`src/rtl/fsm_timer_pkg.sv`:
```
// Shared types and constants for the fsm_timer initiator controller.
// Watchdog support is enabled by defining FSM_TIMER_CTRL_WDOG_EN.
package fsm_timer_pkg;

   localparam int unsigned RW_DEF          = 8;
   localparam int unsigned WDOG_CYCLES_DEF = 1024;

   localparam logic HS_ON  = 1'b1;
   localparam logic HS_OFF = 1'b0;

   typedef enum logic [2:0] {
      IDLE,
      START_S,
      WAIT,
      ACK,
      SETTLE,
      FIN
   } ctrl_state_t;

endpackage

```
`src/rtl/fsm_timer_wdog.sv`:
```
// WAIT-phase timeout counter: cleared before WAIT, counts WAIT cycles.
// Only instantiated when FSM_TIMER_CTRL_WDOG_EN is defined.
module fsm_timer_wdog
   import fsm_timer_pkg::*;
#(
   parameter int unsigned LIMIT = WDOG_CYCLES_DEF
) (
   input  logic CLK,
   input  logic N_RESET,
   input  logic clr_i,
   input  logic en_i,
   output logic expired_o
);

   localparam int unsigned CW = $clog2(LIMIT + 1);

   logic [CW-1:0] cnt_q;
   logic [CW-1:0] cnt_d;

   // The WAIT cycle holding LIMIT-1 is the LIMIT-th one spent waiting.
   assign expired_o = (cnt_q == CW'(LIMIT - 1));

   always_comb begin
      cnt_d = cnt_q;
      if (clr_i) begin
         cnt_d = '0;
      end else if (en_i && !expired_o) begin
         cnt_d = cnt_q + CW'(1);
      end
   end

   always_ff @(posedge CLK or negedge N_RESET) begin
      if (!N_RESET) begin
         cnt_q <= '0;
      end else begin
         cnt_q <= cnt_d;
      end
   end

endmodule

```
`src/rtl/fsm_timer_ctrl.sv`:
```
// Initiator for the fsm_timer handshake: runs REPS timer intervals per REQ.
// Define FSM_TIMER_CTRL_WDOG_EN to add the WAIT timeout and sticky ERR.
module fsm_timer_ctrl
   import fsm_timer_pkg::*;
#(
   parameter int unsigned RW          = RW_DEF,
   parameter int unsigned WDOG_CYCLES = WDOG_CYCLES_DEF
) (
   input  logic          CLK,
   input  logic          N_RESET,
   input  logic          REQ,
   input  logic [RW-1:0] REPS,
   input  logic          ABORT,
   input  logic          T_READY,
   output logic          T_START,
   output logic          T_RESET,
   output logic          BUSY,
   output logic          DONE,
   output logic          ERR,
   output logic [RW-1:0] COUNT
);

   ctrl_state_t   state_q, state_d;
   logic [RW-1:0] reps_q, reps_d;
   logic [RW-1:0] count_q, count_d;
   logic          abort_q, abort_d;
   logic [RW-1:0] count_inc;

   assign count_inc = count_q + RW'(1);

`ifdef FSM_TIMER_CTRL_WDOG_EN
   logic err_q, err_d;
   logic wd_expired;

   fsm_timer_wdog #(
      .LIMIT     (WDOG_CYCLES)
   ) u_wdog (
      .CLK       (CLK),
      .N_RESET   (N_RESET),
      .clr_i     (state_q == START_S),
      .en_i      (state_q == WAIT),
      .expired_o (wd_expired)
   );

   always_ff @(posedge CLK or negedge N_RESET) begin
      if (!N_RESET) begin
         err_q <= 1'b0;
      end else begin
         err_q <= err_d;
      end
   end

   assign ERR = err_q;
`else
   assign ERR = HS_OFF;
`endif

   always_ff @(posedge CLK or negedge N_RESET) begin
      if (!N_RESET) begin
         state_q <= IDLE;
         reps_q  <= '0;
         count_q <= '0;
         abort_q <= 1'b0;
      end else begin
         state_q <= state_d;
         reps_q  <= reps_d;
         count_q <= count_d;
         abort_q <= abort_d;
      end
   end

   always_comb begin
      state_d = state_q;
      reps_d  = reps_q;
      count_d = count_q;
      abort_d = abort_q;
`ifdef FSM_TIMER_CTRL_WDOG_EN
      err_d   = err_q;
`endif
      if (ABORT && state_q != IDLE && state_q != FIN) begin
         abort_d = 1'b1;
      end
      unique case (state_q)
         IDLE: begin
            if (REQ) begin
               count_d = '0;
               abort_d = 1'b0;
`ifdef FSM_TIMER_CTRL_WDOG_EN
               err_d   = 1'b0;
`endif
               if (REPS != '0) begin
                  reps_d  = REPS;
                  state_d = START_S;
               end else begin
                  state_d = FIN;
               end
            end
         end
         START_S: state_d = WAIT;
         WAIT: begin
            if (T_READY) begin
               state_d = ACK;
`ifdef FSM_TIMER_CTRL_WDOG_EN
            end else if (wd_expired) begin
               err_d   = 1'b1;
               state_d = FIN;
`endif
            end
         end
         ACK: begin
            count_d = count_inc;
            // An abort arriving in this very cycle still ends the run here.
            if (count_inc == reps_q || abort_q || ABORT) begin
               state_d = FIN;
            end else begin
               state_d = SETTLE;
            end
         end
         SETTLE: begin
            if (!T_READY) begin
               state_d = START_S;
            end
         end
         FIN:     state_d = IDLE;
         default: state_d = IDLE;
      endcase
   end

   always_comb begin
      T_START = HS_OFF;
      T_RESET = HS_OFF;
      BUSY    = (state_q != IDLE);
      DONE    = 1'b0;
      unique case (state_q)
         START_S: T_START = HS_ON;
         ACK:     T_RESET = HS_ON;
         FIN:     DONE    = 1'b1;
         default: ;
      endcase
   end

   assign COUNT = count_q;

endmodule
```
`config.mk`:
```
export PLATFORM = ihp-sg13g2
export DESIGN_NAME = fsm_timer_ctrl
export DESIGN_NICKNAME = d
export VERILOG_FILES = /design/src/rtl/fsm_timer_pkg.sv /design/src/rtl/fsm_timer_wdog.sv /design/src/rtl/fsm_timer_ctrl.sv
export SDC_FILE = /design/constraint.sdc
export NUM_CORES = 1
export LEC_CHECK = 0
export BUFFER_PORTS_ARGS = -buffer_cell sg13g2_buf_2
export CORE_MARGIN = 20
export CORE_UTILIZATION = 40
export CTS_BUF_LIST = sg13g2_buf_4 sg13g2_buf_8 sg13g2_buf_16
export CTS_CLUSTER_DIAMETER = 60
export CTS_CLUSTER_SIZE = 8
export DETAILED_ROUTE_END_ITERATION = 12
export PLACE_DENSITY = 0.63
export SETUP_SLACK_MARGIN = 0.05
export SYNTH_ARGS = -nofsm -noshare
export SYNTH_HDL_FRONTEND = slang
export SYNTH_SLANG_ARGS = --single-unit
```
`constraint.sdc`:
```
create_clock -name CLK -period 3.5 [get_ports CLK]
set_clock_uncertainty 0.05 [all_clocks]
set_input_delay 0.35 -clock CLK [delete_from_list [all_inputs] [get_ports CLK]]
set_output_delay 0.35 -clock CLK [all_outputs]
set_load 0.01 [all_outputs]
```
# Word-level counts from Yosys, hierarchy flattened
# Index checks and enable logic that the tools add are counted.
word_totals:
  regBits: 20
  output_inout_bits: 13
classes:
  n_addsub: 1
  n_eq_ne: 10
  mux: 14
  reduce_logical: 11
ops:
  columns: ["cell", "count"]
  rows:
  - ["8-bit case mux with 2 select lines", 1]
  - ["3-bit case mux with 5 select lines", 1]
  - ["3-bit 2-to-1 mux", 4]
  - ["8-bit by 1-bit adder with 8-bit output (second input constant)", 1]
  - ["8-bit equality test", 1]
  - ["8-bit 2-to-1 mux", 1]
  - ["8-bit nonzero test", 1]
  - ["1-bit 2-to-1 mux", 7]
  - ["3-bit by 2-bit equality test with 1-bit output (second input constant)", 2]
  - ["3-bit equality test (second input constant)", 2]
  - ["2-bit != test (second input constant)", 3]
  - ["3-bit AND reduction", 2]
  - ["3-bit by 1-bit equality test with 1-bit output (second input constant)", 1]
  - ["3-bit zero test", 1]
  - ["3-bit != test (second input constant)", 1]
  - ["3-bit nonzero test", 1]
  - ["1-bit logical AND", 2]
  - ["1-bit logical OR", 2]
  - ["2-bit AND reduction", 1]
  - ["2-bit nonzero test", 1]

# Longest topological paths before layout
# Gate-level depths: netlist of run 1.
depth:
  depth_word: 6
  depth_mapped: 7
  mapped_depth_nobuf: 6

# Worst setup path after synthesis of run 1
# OpenSTA, ideal clock, no wires.
synth_timing:
  path_kind: "reg-to-reg"
  from: "register count_q[0] (netlist: COUNT[0])"
  to: "register state_q[0]"
  setup_time_ns: 0.139
  arrival_ns: 1.008
  slack_ns: 2.304
  path_stages_with_launch: 7
  path_buffers: 1
  period_less_slack_ns: 1.196
  path_cell_list: "dfrbpq_1 > buf_8 > nand3_1 > nor3_2 > xnor2_1 > or3_1 > a221oi_1"
synth_via:
  elab_chain_len: 6
synth_lines:
  columns: ["item", "line", "text"]
  rows:
  - ["start: declaration", "fsm_timer_ctrl.sv:25", "logic [RW-1:0] count_q, count_d;"]
  - ["start signal: assignment", "fsm_timer_ctrl.sv:67", "count_q <= count_d;"]
  - ["8-bit by 1-bit adder with 8-bit output", "fsm_timer_ctrl.sv:29", "assign count_inc = count_q + RW'(1);"]
  - ["8-bit equality test", "fsm_timer_ctrl.sv:113", "if (count_inc == reps_q || abort_q || ABORT) begin"]
  - ["1-bit logical OR (2 in series)", "fsm_timer_ctrl.sv:113", null]
  - ["1-bit 2-to-1 mux", "fsm_timer_ctrl.sv:113", null]
  - ["3-bit case mux with 5 select lines", "fsm_timer_ctrl.sv:83", "unique case (state_q)"]
  - ["end signal: assignment", "fsm_timer_ctrl.sv:65", "state_q <= state_d;"]
  - ["end: declaration", "fsm_timer_ctrl.sv:23", "ctrl_state_t state_q, state_d;"]
# Every way passes these cells.
# A chain may end at the register's enable or synchronous reset.

# Final worst setup path of run 1
layout_timing:
  from: "register state_q[1]"
  to: "output T_RESET"
layout_via:
  elab_chain_len: 2
layout_lines:
  columns: ["item", "line", "text"]
  rows:
  - ["3-bit by 2-bit equality test with 1-bit output", "fsm_timer_ctrl.sv:134", "unique case (state_q)"]
  - ["1-bit 2-to-1 mux", "fsm_timer_ctrl.sv:134", null]
  - ["end: declaration", "fsm_timer_ctrl.sv:16", "output logic T_RESET,"]
# Every way passes these cells.

==> impl_metrics.sql, run 1 <==
INSERT INTO impl_metrics (metric_group, metric, value, unit) VALUES
('yosys', 'yosysTopAreaCell', 'dfrbpq_1', ''),
('yosys', 'seq_area_frac_synth', '45.65', '%'),
('die', 'core-area', '0.004964', 'mm²'),
('clocking', 'cts_hold_buffers', '0', ''),
('clocking', 'htreeDepth', '2', ''),
('worst_setup_path', 'timing.setup.critical_path_class', 'register to primary output', ''),
('cells_and_area', 'drive_gt1_share', '19.63', '%'),
('worst_setup_path', 'slowest_stage', 'dfrbpq_1', ''),
('clocking', 'worst_case_clock_buffer_depth', '2', ''),
('power', 'combinationalPowerShare', '29.6', '%'),
('route', 'route.detailed.wl_per_inst', '23.74', 'µm'),
('run_status', 'status', 'finished, final reports clean', ''),
('power', 'p_switching', '0.0002097', 'W'),
('power', 'p_seq_share', '57.8', '%'),
('sta', 'worstMarginPinSlew', '0.3310', 'ns'),
('worst_hold_path', 'worst_hold_path_type', 'register to register', ''),
('sta', 'grt_setup_unrepaired', 'false', ''),
('yosys', 'synth_top_area_share', '45.65', '%'),
('die', 'tap-cell-count', '0', ''),
('yosys', 'syn_nets', '146', ''),
('place', 'io_buf_count', '24', ''),
('clocking', 'cts_tree', 'built', ''),
('global_route', 'grt_start_max_net_pins', '9', ''),
('global_route', 'grt_pass1_vias', '998', ''),
('route', 'post-route-drc-count', '0', ''),
('sta', 'drv_fanout', '0', ''),
('power', 'finalPower', '0.0008025', 'W'),
('yosys', 'most_area_consuming_cells_after_synthesis', 'dfrbpq_1 46%, mux2_1 6.8%, o21ai_1 5.1%, a21oi_1 4.6%, nor2_1 4.4%', ''),
('yosys', 'synthCells', '133', ''),
('cells_and_area', 'antenna-diode-count', '0', ''),
('clocking', 'clock-root-buffer', 'buf_4', ''),
('global_route', 'globalRouteTotalUtil', '4.519', '%'),
('clocking', 'clk_latency', '0.19', 'ns'),
('worst_setup_path', 'critical_path_arrival', '1.13', 'ns'),
('clocking', 'cts.repair.resized', '0', ''),
('route', 'detail-route-antenna-nets', '0', ''),
('yosys', 'synth_area', '0.002146', 'mm²'),
('sta', 'min_period_over_period', '43.73', '%'),
('yosys', 'synth.ff_latch_count', '20', ''),
('worst_setup_path', 'critical_path.startpoint_type', 'register', ''),
('cells_and_area', 'multi_input_area', '0.001045', 'mm²'),
('route', 'vias_per_cell', '6.141', ''),
('sta', 'timing_max_transition_violations_final', '0', ''),
('sta', 'timing.setup.tns', '0', 'ns'),
('global_route', 'wire_length_of_the_first_global_routing_pass', '6213', 'µm'),
('sta', 'final-setup-viol-count', '0', ''),
('power', 'static-leakage-power', '168.3', 'nW'),
('clocking', 'cts_sink_count', '20', ''),
('worst_setup_path', 'cp-end-kind', 'primary output', ''),
('sta', 'hold-worst-slack', '0.2371', 'ns'),
('worst_setup_path', 'cp_data_required_time', '3.10', 'ns'),
('sta', 'timing_hold_violations_final', '0', ''),
('sta', 'fmax', '0.6534', 'GHz'),
('route', 'routed_wirelength', '3870', 'µm'),
('cells_and_area', 'mostFrequentLayoutCell', 'buf_2', ''),
('run', 'timing.max_cap.violations', '0', ''),
('cells_and_area', 'filler_cell_count', '311', ''),
('power', 'p_sw_share', '26.13', '%'),
('clocking', 'clk_transition_reported_paths', '0.04', 'ns'),
('cells_and_area', 'area.sequential', '979.8', 'µm²'),
('power', 'vdd.ir_drop.worst', '0.002535', 'V'),
('die', 'starting_density', '43.24', '%'),
('yosys', 'yosys_most_used_dff', 'dfrbpq_1', ''),
('sta', 'slew_headroom', '86.80', '%'),
('die', 'placementRows', '18', ''),
('worst_setup_path', 'critical_path.max_stage_delay', '0.23', 'ns'),
('yosys', 'yosys.cell_types.count', '30', ''),
('yosys', 'yosys_warnings', '1', ''),
('cells_and_area', 'final_cell_mix', '24 x buf_2, 20 x dfrbpq_1, 13 x nor2_1', ''),
('route', 'route.vias.total', '1001', ''),
('die', 'design.die.area', '0.01283', 'mm²');
per-stage QoR:
stage	worst slack [ns]	utilization [%]	std cells	area, µm²
after CTS	1.963	48.54	163	2410
after global placement	2.223	47.08	158	2337
after detailed placement	2.175	47.08	158	2337
final	1.970	48.54	163	2410
after floorplan	2.304	-	133	2146
after global routing	1.868	48.54	163	2410
worst paths after layout:
path                       depth (start not counted)  slack (ns)                   start                      to
setup reg to reg                                   5        2.18    COUNT[2]$_DFFE_PN0P_  state_q[0]$_DFFE_PN0P_
max in group asynchronous                          2        2.78                 N_RESET       abort_q$_DFF_PN0_
hold / removal                                     2        0.24       abort_q$_DFF_PN0_       abort_q$_DFF_PN0_
min in group asynchronous                          1        0.32                 N_RESET   reps_q[5]$_DFFE_PN0P_
setup / recovery                                   5        1.97  state_q[1]$_DFFE_PN0P_                 T_RESET
hold reg to reg                                    2        0.24       abort_q$_DFF_PN0_       abort_q$_DFF_PN0_
sequential cells by signal, summed over array words and instances (netlist names):
signal,count
COUNT,8
reps_q,8
state_q,3
abort_q,1
cell type report:
class	count	share of cell area [%]
Timing Repair Buffer	30	10.84
Sequential cell	20	40.66
Multi-Input combinational cell	99	43.37
Tie cell	1	0.3012
Inverter	8	1.807
Clock buffer	5	3.012
kinds of logic after synthesis:
group / count (synthesis) / share of synthesized area (%)
compound gates: 30 / 13.94
xor+xnor: 7 / 4.734
buf+inv: 13 / 5.326
flops: 20 / 45.65
mux: 8 / 6.763
other cells: 1 / 0.3381
simple gates: 54 / 23.25
power by group through the flow:
stage	Combinational, W	Sequential, W	Clock [W]
3_3_place_gp	0.000236	0.000466	0
2_1_floorplan	0.000185	0.000459	0
5_1_grt	0.000265	0.000472	0.000114
3_5_place_dp	0.000239	0.000470	0
6_report	0.000238	0.000464	0.000101
4_1_cts	0.000241	0.000466	0.000104
cells in the mapped netlist, types with 3 or more instances:
cell,instances
dfrbpq_1,20
nor2_1,13
o21ai_1,12
a21oi_1,11
inv_1,8
mux2_1,8
nand2_1,6
nand3_1,6
xnor2_1,6
and2_1,4
nor2b_1,4
nor4_1,4
a221oi_1,3
nand2b_1,3
nor3_1,3
metal layers:
layer	global-route usage [%]	vias to the layer above	wire [µm]
Metal5	0	-	0
Metal4	0	0	73
Metal1	-	547	-
Metal2	10.47	437	1914
Metal3	7.899	17	1882
worst max-delay path, delay by kind of cell, from the launching register on:
| kind | cells | cell delay (ns) |
|---|---|---|
| flip-flops | 1 | 0.23 |
| buffers and inverters | 3 | 0.40 |
| AND/OR/NAND/NOR | 2 | 0.29 |
No activity file was read; power rests on OpenSTA's default activity.
==> inputs of run 2 (changes only) <==
PLACE_DENSITY = 0.66   (was 0.63)
clock period = 1.26 ns   (was 3.5 ns; I/O delays follow)
==> run 2 against run 1 <==
First-iteration DRC count decreased by 17%. Hold slack got worse by 0.15 ns. Combinational power increased to 2.9 times the previous value. Largest cell class unchanged. Global-route usage about the same. Non-clock buffer count increased by 9. Utilization increased by 1.8 points. Register-to-register slack got worse by 2.1 ns. Die area unchanged. Cell count increased by 5.5%. Wire length increased by 1.5%. Power increased to 2.8 times the previous value. Worst setup slack got worse by 1.9 ns.
==> impl_metrics.sql, run 2 (synthesized netlist as in run 1, its figures left out) <==
INSERT INTO impl_metrics (metric_group, metric, value, unit) VALUES
('route', 'first_drt_pass_iteration_count', '4', ''),
('sta', 'slew_headroom', '86.67', '%'),
('route', 'routed_wirelength', '3929', 'µm'),
('global_route', 'grt-ovfl-total', '0', ''),
('worst_setup_path', 'critical_path.startpoint_type', 'register', ''),
('clocking', 'worst_case_clock_buffer_depth', '2', ''),
('global_route', 'grt_start_max_net_pins', '9', ''),
('run_status', 'status', 'finished, final reports clean', ''),
('cells_and_area', 'multi_input_area', '0.001056', 'mm²'),
('die', 'design.die.area', '0.01283', 'mm²'),
('worst_setup_path', 'cp_data_required_time', '1.26', 'ns'),
('worst_setup_path', 'ff2ff_path_depth', '5', ''),
('clocking', 'clock-root-buffer', 'buf_4', ''),
('route', 'route.detailed.wl_per_inst', '22.84', 'µm'),
('cells_and_area', 'area.sequential', '981.6', 'µm²'),
('place', 'detailedPlace.worstSlack', '0.06645', 'ns'),
('worst_setup_path', 'cp-end-kind', 'register', ''),
('power', 'power.clock.fraction', '12.3', '%'),
('clocking', 'cts_buffers', '5', ''),
('clocking', 'cts_sink_count', '20', ''),
('die', 'die-width', '113.3', 'µm'),
('sta', 'drv_fanout', '0', ''),
('global_route', 'grt_antenna_before_repair', '0', ''),
('sta', 'timing_max_transition_violations_final', '0', ''),
('die', 'core-area', '0.004964', 'mm²'),
('die', 'placementRows', '18', ''),
('global_route', 'grt_pass1_vias', '1062', ''),
('sta', 'finalWorstSetupSlack', '0.1165', 'ns'),
('route', 'first_iter_violations', '39', ''),
('power', 'static-leakage-power', '163.7', 'nW'),
('global_route', 'globalRouteTotalUtil', '4.502', '%'),
('sta', 'timing.setup.tns', '0', 'ns'),
('worst_setup_path', 'timing.setup.critical_path_class', 'register to register', ''),
('power', 'finalPower', '0.002263', 'W'),
('cells_and_area', 'mostFrequentLayoutCell', 'buf_2', ''),
('worst_hold_path', 'worst_hold_path_type', 'primary input to register', ''),
('place', 'routabilityCongestion', '0.5186', ''),
('die', 'starting_density', '43.24', '%'),
('power', 'p_seq_share', '57.1', '%'),
('sta', 'final-setup-viol-count', '0', ''),
('cells_and_area', 'area_delta_synth_final', '16.48', '%'),
('power', 'combinationalPowerShare', '30.5', '%'),
('worst_setup_path', 'largest_fanout_on_the_critical_path', '6', ''),
('run', 'timing.max_cap.violations', '0', ''),
('sta', 'worstMarginPinSlew', '0.3343', 'ns'),
('worst_hold_path', 'hold_depth', '3', ''),
('place', 'io_buf_count', '24', ''),
('sta', 'fmax', '0.8745', 'GHz'),
('cells_and_area', 'layout.nets', '187', ''),
('die', 'tap-cell-count', '0', ''),
('sta', 'timing_hold_violations_final', '0', ''),
('die', 'die_h', '113.3', 'µm'),
('cells_and_area', 'core_occupancy_in_the_finished_layout', '50.37', '%'),
('route', 'post-route-drc-count', '0', ''),
('place', 'dpl-instance-area', '0.002391', 'mm²'),
('power', 'p_sw_share', '26.21', '%'),
('sta', 'grt_setup_unrepaired', 'false', ''),
('power', 'power.internal', '0.001670', 'W'),
('cells_and_area', 'final_cell_mix', '27 x buf_2, 19 x dfrbpq_1, 13 x nor2_1', ''),
('sta', 'min_period_over_period', '90.75', '%'),
('route', 'detail-route-antenna-nets', '0', ''),
('power', 'p_switching', '0.0005932', 'W'),
('cells_and_area', 'filler_cell_count', '304', ''),
('die', 'ios', '26', ''),
('cells_and_area', 'drive_gt1_share', '23.26', '%'),
('worst_setup_path', 'critical_path_arrival', '1.14', 'ns'),
('global_route', 'wire_length_of_the_first_global_routing_pass', '6350', 'µm'),
('cells_and_area', 'area_of_all_placed_cells_without_fillers', '0.002500', 'mm²'),
('sta', 'shortest_period_the_worst_path_allows', '1.143', 'ns'),
('clocking', 'clk_latency', '0.19', 'ns'),
('power', 'vdd.ir_drop.worst', '0.006279', 'V'),
('clocking', 'clk_transition_reported_paths', '0.04', 'ns'),
('cells_and_area', 'antenna-diode-count', '0', ''),
('place', 'dp_hpwl', '3202', 'µm'),
('route', 'route.vias.total', '1044', ''),
('route', 'vias_per_cell', '6.070', ''),
('power', 'power_density', '905.1', 'mW/mm²'),
('clocking', 'cts_tree', 'built', ''),
('clocking', 'htreeDepth', '2', '');
-- run 2: power groups by stage --
stage / logic, W / registers [W] / clock network, W
detailed placement: 0.000680 / 0.00130 / 0
global placement: 0.000669 / 0.00130 / 0
finish: 0.000691 / 0.00129 / 0.000279
floorplan: 0.000514 / 0.00128 / 0
global route: 0.000773 / 0.00132 / 0.000316
CTS: 0.000684 / 0.00129 / 0.000290
-- run 2: area by class of cell --
class                   instances  share of cell area, %
tie cells                       1                 0.2903
repair buffers                 39                  13.57
inverters                       8                  1.742
multi-input cells              99                  42.24
clock buffers                   5                  2.903
flip-flops and latches         20                  39.26
-- run 2: worst paths after layout --
kind	to	start	slack [ns]
max reg2reg	state_q[0]$_DFFE_PN0P_	COUNT[4]$_DFFE_PN0P_	0.12
min in group asynchronous	COUNT[7]$_DFFE_PN0P_	N_RESET	0.12
max in group asynchronous	reps_q[4]$_DFFE_PN0P_	N_RESET	0.76
max	state_q[0]$_DFFE_PN0P_	COUNT[4]$_DFFE_PN0P_	0.12
min reg2reg	abort_q$_DFF_PN0_	abort_q$_DFF_PN0_	0.24
min	reps_q[1]$_DFFE_PN0P_	REPS[1]	0.08
-- run 2: critical path: stages, from the launching register on --
cell      delay, ns
dfrbpq_1       0.26
xor2_1         0.19
and4_1         0.19
a221oi_1       0.04
or3_1          0.14
a221oi_1       0.14
-- run 2: through the flow --
step / hold slack, ns / cells
2_1_floorplan: 0.1730 / 133
3_3_place_gp: 0.2248 / 165
3_5_place_dp: 0.2322 / 165
4_1_cts: 0.07607 / 170
5_1_grt: 0.07131 / 172
6_report: 0.08429 / 172
-- run 2: what timing repair did --
item	in CTS	in global routing
resized for setup	0	5
setup buffers	0	2
setup endpoints to repair	0	17
hold buffers	0	0
-- run 2: metal layers --
metal	track usage (%)	vias to the layer above	wire length (µm)
Metal3	8.014	26	1854
Metal2	10.24	457	1983
Metal4	0	2	80
Metal1	-	559	-
Metal5	0	-	11
==> inputs of run 3 (changes only) <==
ABC_AREA = 1   (was default)
CAP_MARGIN = 20   (was default)
CORE_UTILIZATION = 49   (was 40)
PLACE_DENSITY = 0.79   (was 0.66)
==> run 3 against run 2 <==
Critical path depth up 2. Worst setup slack worse by 0.088 ns. Sequential power about the same. Sequential share of layout area up 0.61 points. Critical path type unchanged. Clock power down 4%.
==> impl_metrics.sql, run 3 <==
INSERT INTO impl_metrics (metric_group, metric, value, unit) VALUES
('sta', 'timing_hold_violations_final', '0', ''),
('worst_hold_path', 'worst_hold_startpoint', 'REPS[4]', ''),
('worst_setup_path', 'timing.critical_path.cells', 'nand3_1 > nor2_2 > nand4_1 > xnor2_1 > xnor2_1 > nand2_2 > a21oi_2', ''),
('worst_setup_path', 'r2r_end', 'state_q[0]$_DFFE_PN0P_', ''),
('worst_setup_path', 'cp.buffers_inverters', '0', ''),
('cells_and_area', 'area.sequential', '985.2', 'µm²'),
('cells_and_area', 'area_delta_synth_final', '24.84', '%'),
('sta', 'hold-worst-slack', '0.06295', 'ns'),
('power', 'finalPower', '0.002327', 'W'),
('sta', 'drv_fanout', '0', ''),
('power', 'power.clock.fraction', '11.5', '%'),
('yosys', 'synth.ff_latch_count', '20', ''),
('power', 'combinationalPowerShare', '33.8', '%'),
('route', 'first_drt_pass_iteration_count', '4', ''),
('worst_setup_path', 'timing.setup.critical_path_class', 'register to register', ''),
('die', 'die_h', '103.6', 'µm'),
('sta', 'slew_headroom', '91.22', '%'),
('sta', 'timing.setup.tns', '0', 'ns'),
('power', 'vdd.ir_drop.worst', '0.009966', 'V'),
('yosys', 'yosys_warnings', '1', ''),
('yosys', 'post_synth_xor_area_fraction', '3.666', '%'),
('worst_setup_path', 'critical_path.startpoint_type', 'register', ''),
('yosys', 'yosys.cell_types.count', '23', ''),
('worst_setup_path', 'largest_fanout_on_the_critical_path', '4', ''),
('power', 'static-leakage-power', '99.91', 'nW'),
('clocking', 'cts_buffers', '5', ''),
('route', 'detail-route-antenna-nets', '0', ''),
('worst_setup_path', 'critPathMostFrequentCell', 'xnor2_1', ''),
('worst_hold_path', 'worst_hold_path_type', 'primary input to register', ''),
('cells_and_area', 'antenna-diode-count', '0', ''),
('die', 'design.die.area', '0.01072', 'mm²'),
('cells_and_area', 'multi_input_area', '910.8', 'µm²'),
('global_route', 'globalRouteTotalUtil', '5.097', '%'),
('cells_and_area', 'layout.nets', '200', ''),
('clocking', 'htreeDepth', '2', ''),
('yosys', 'yosys-mux-area-fraction', '2.750', '%'),
('worst_hold_path', 'hold_depth', '3', ''),
('run', 'timing.max_cap.violations', '0', ''),
('die', 'die-width', '103.6', 'µm'),
('place', 'io_buf_count', '24', ''),
('yosys', 'yosys_most_used_dff', 'dfrbpq_1', ''),
('power', 'p_switching', '0.0006439', 'W'),
('global_route', 'wire_length_of_the_first_global_routing_pass', '6012', 'µm'),
('clocking', 'clock-root-buffer', 'buf_4', ''),
('worst_setup_path', 'r2r_setup_slack', '0.03', 'ns'),
('die', 'tap-cell-count', '0', ''),
('yosys', 'post-synth-top-count-cell', 'nand2_1', ''),
('clocking', 'worst_case_clock_buffer_depth', '2', ''),
('worst_setup_path', 'worst-path-stages', '7', ''),
('route', 'vias_per_cell', '5.541', ''),
('place', 'detailedPlace.worstSlack', '0.04696', 'ns'),
('sta', 'grt_setup_unrepaired', 'true', ''),
('route', 'route.detailed.wl_per_inst', '19.41', 'µm'),
('die', 'starting_density', '51.66', '%'),
('sta', 'min_period_over_period', '97.73', '%'),
('yosys', 'seq_area_frac_synth', '49.50', '%'),
('route', 'post-route-drc-count', '0', ''),
('worst_setup_path', 'cp_data_required_time', '1.27', 'ns'),
('yosys', 'synth_top_area_share', '49.50', '%'),
('clocking', 'clk_transition_reported_paths', '0.04', 'ns'),
('worst_setup_path', 'critical_path.max_stage_delay', '0.21', 'ns'),
('worst_hold_path', 'min_to', 'reps_q[4]$_DFFE_PN0P_', ''),
('worst_setup_path', 'critical_path_arrival', '1.24', 'ns'),
('power', 'power_density', '941.5', 'mW/mm²'),
('worst_setup_path', 'cpLargestDelayFamily', 'simple AND/OR/NAND/NOR gates', ''),
('sta', 'finalWorstSetupSlack', '0.02862', 'ns'),
('power', 'p_sw_share', '27.67', '%'),
('cells_and_area', 'drive_gt1_share', '28.11', '%'),
('yosys', 'synthTopCellsByCount', '40 x nand2_1, 20 x dfrbpq_1, 18 x inv_1', ''),
('power', 'power.internal', '0.001683', 'W'),
('sta', 'shortest_period_the_worst_path_allows', '1.231', 'ns'),
('sta', 'final-setup-viol-count', '0', ''),
('cells_and_area', 'filler_cell_count', '200', ''),
('worst_setup_path', 'ff2ff_path_depth', '7', ''),
('cells_and_area', 'core_occupancy_in_the_finished_layout', '64.49', '%'),
('yosys', 'synth_area', '0.001980', 'mm²'),
('global_route', 'grt_start_max_net_pins', '9', ''),
('yosys', 'yosys.area_share.simple', '27.77', '%'),
('worst_setup_path', 'regToRegStartpoint', 'COUNT[0]$_DFFE_PN0P_', ''),
('yosys', 'synthCells', '139', ''),
('die', 'core-area', '0.003832', 'mm²'),
('sta', 'worstMarginPinSlew', '0.2201', 'ns'),
('clocking', 'cts_tree', 'built', ''),
('yosys', 'synth_comb_area_leader', 'simple AND/OR/NAND/NOR gates', ''),
('clocking', 'clk_latency', '0.18', 'ns'),
('route', 'first_iter_violations', '76', ''),
('run_status', 'status', 'finished, final reports clean', ''),
('place', 'dp_hpwl', '2871', 'µm'),
('cells_and_area', 'mostFrequentLayoutCell', 'nand2_1', ''),
('die', 'ios', '26', ''),
('yosys', 'synth_compound_area_share', '10.17', '%'),
('yosys', 'syn_avg_cell_area', '14.24', 'µm²'),
('die', 'placementRows', '16', ''),
('clocking', 'cts_sink_count', '20', ''),
('route', 'routed_wirelength', '3591', 'µm'),
('sta', 'fmax', '0.8121', 'GHz'),
('global_route', 'grt_pass1_vias', '1003', ''),
('worst_setup_path', 'slowest_stage', 'dfrbpq_2', ''),
('worst_setup_path', 'cp-end-kind', 'register', ''),
('power', 'p_seq_share', '54.7', '%'),
('yosys', 'syn_nets', '152', ''),
('sta', 'timing_max_transition_violations_final', '0', ''),
('yosys', 'yosysTopAreaCell', 'dfrbpq_1', ''),
('global_route', 'grt_antenna_before_repair', '0', ''),
('place', 'routabilityCongestion', '0.5308', ''),
('global_route', 'grt-ovfl-total', '0', ''),
('cells_and_area', 'final_cell_mix', '33 x nand2_1, 28 x buf_2, 17 x dfrbpq_1, 17 x inv_1, 16 x o21ai_1', ''),
('yosys', 'most_area_consuming_cells_after_synthesis', 'dfrbpq_1 49%, nand2_1 15%, o21ai_1 7.3%, inv_1 4.9%, nor2_1 3.3%', ''),
('worst_setup_path', 'critPathLaunch', 'COUNT[0]$_DFFE_PN0P_', ''),
('route', 'route.vias.total', '1025', '');
[run 3: worst reg2reg max path, stage delays in order (launching register included)]
cell	delay, ns
dfrbpq_2	0.21
nand3_1	0.11
nor2_2	0.09
nand4_1	0.18
xnor2_1	0.18
xnor2_1	0.15
nand2_2	0.08
a21oi_2	0.05
[run 3: worst max-delay path by stage]
| stage | end |
|---|---|
| 2_1_floorplan | state_q[0]$_DFFE_PN0P_ |
| 3_3_place_gp | state_q[0]$_DFFE_PN0P_ |
| 3_5_place_dp | state_q[0]$_DFFE_PN0P_ |
| 4_1_cts | state_q[0]$_DFFE_PN0P_ |
| 5_1_grt | state_q[0]$_DFFE_PN0P_ |
| 6_report | state_q[0]$_DFFE_PN0P_ |
[run 3: area by class of cell]
type                            count  share of cell area, %
Tie cell                            1                 0.2937
Clock buffer                        5                  2.937
Inverter                           18                  4.038
Sequential cell                    20                  39.87
Timing Repair Buffer               43                  16.01
Multi-Input combinational cell     98                  36.86
[run 3: timing repair]
action                     in CTS  in global routing
hold buffers                    0                  0
setup endpoints to repair       1                 16
setup buffers                   5                  7
gates cloned                    0                  0
hold endpoints to repair        0                  0
pin swaps                       5                  8
resized for setup               3                 14
[run 3: metrics by stage]
step	area, µm²	instances
4_1_cts	2357	179
3_3_place_gp	2241	169
2_1_floorplan	1980	139
3_5_place_dp	2241	169
5_1_grt	2471	185
6_report	2471	185
[run 3: routing by layer]
| layer | global-route usage [%] | wire length (µm) |
|---|---|---|
| Metal2 | 13.19 | 1933 |
| Metal3 | 7.905 | 1557 |
| Metal4 | 0 | 99 |
| Metal5 | 0 | 0 |
[run 3: cell families (layout without fill, tap and decap cells)]
family / Yosys count / count (layout)
and+or+nand+nor: 69 / 69
buffers and inverters: 20 / 66
AOI/OAI and AO/OA: 21 / 21
other: 1 / 1
muxes: 3 / 3
DFF: 20 / 20
xor gates and xnor gates: 5 / 5
[run 3: power by group through the flow]
stage | registers, W | clock network, W | logic (W)
after floorplan | 0.00127 | 0 | 0.000458
after global placement | 0.00127 | 0 | 0.000656
after detailed placement | 0.00128 | 0 | 0.000676
after CTS | 0.00127 | 0.000275 | 0.000711
after global routing | 0.00130 | 0.000301 | 0.000888
final | 0.00127 | 0.000267 | 0.000787
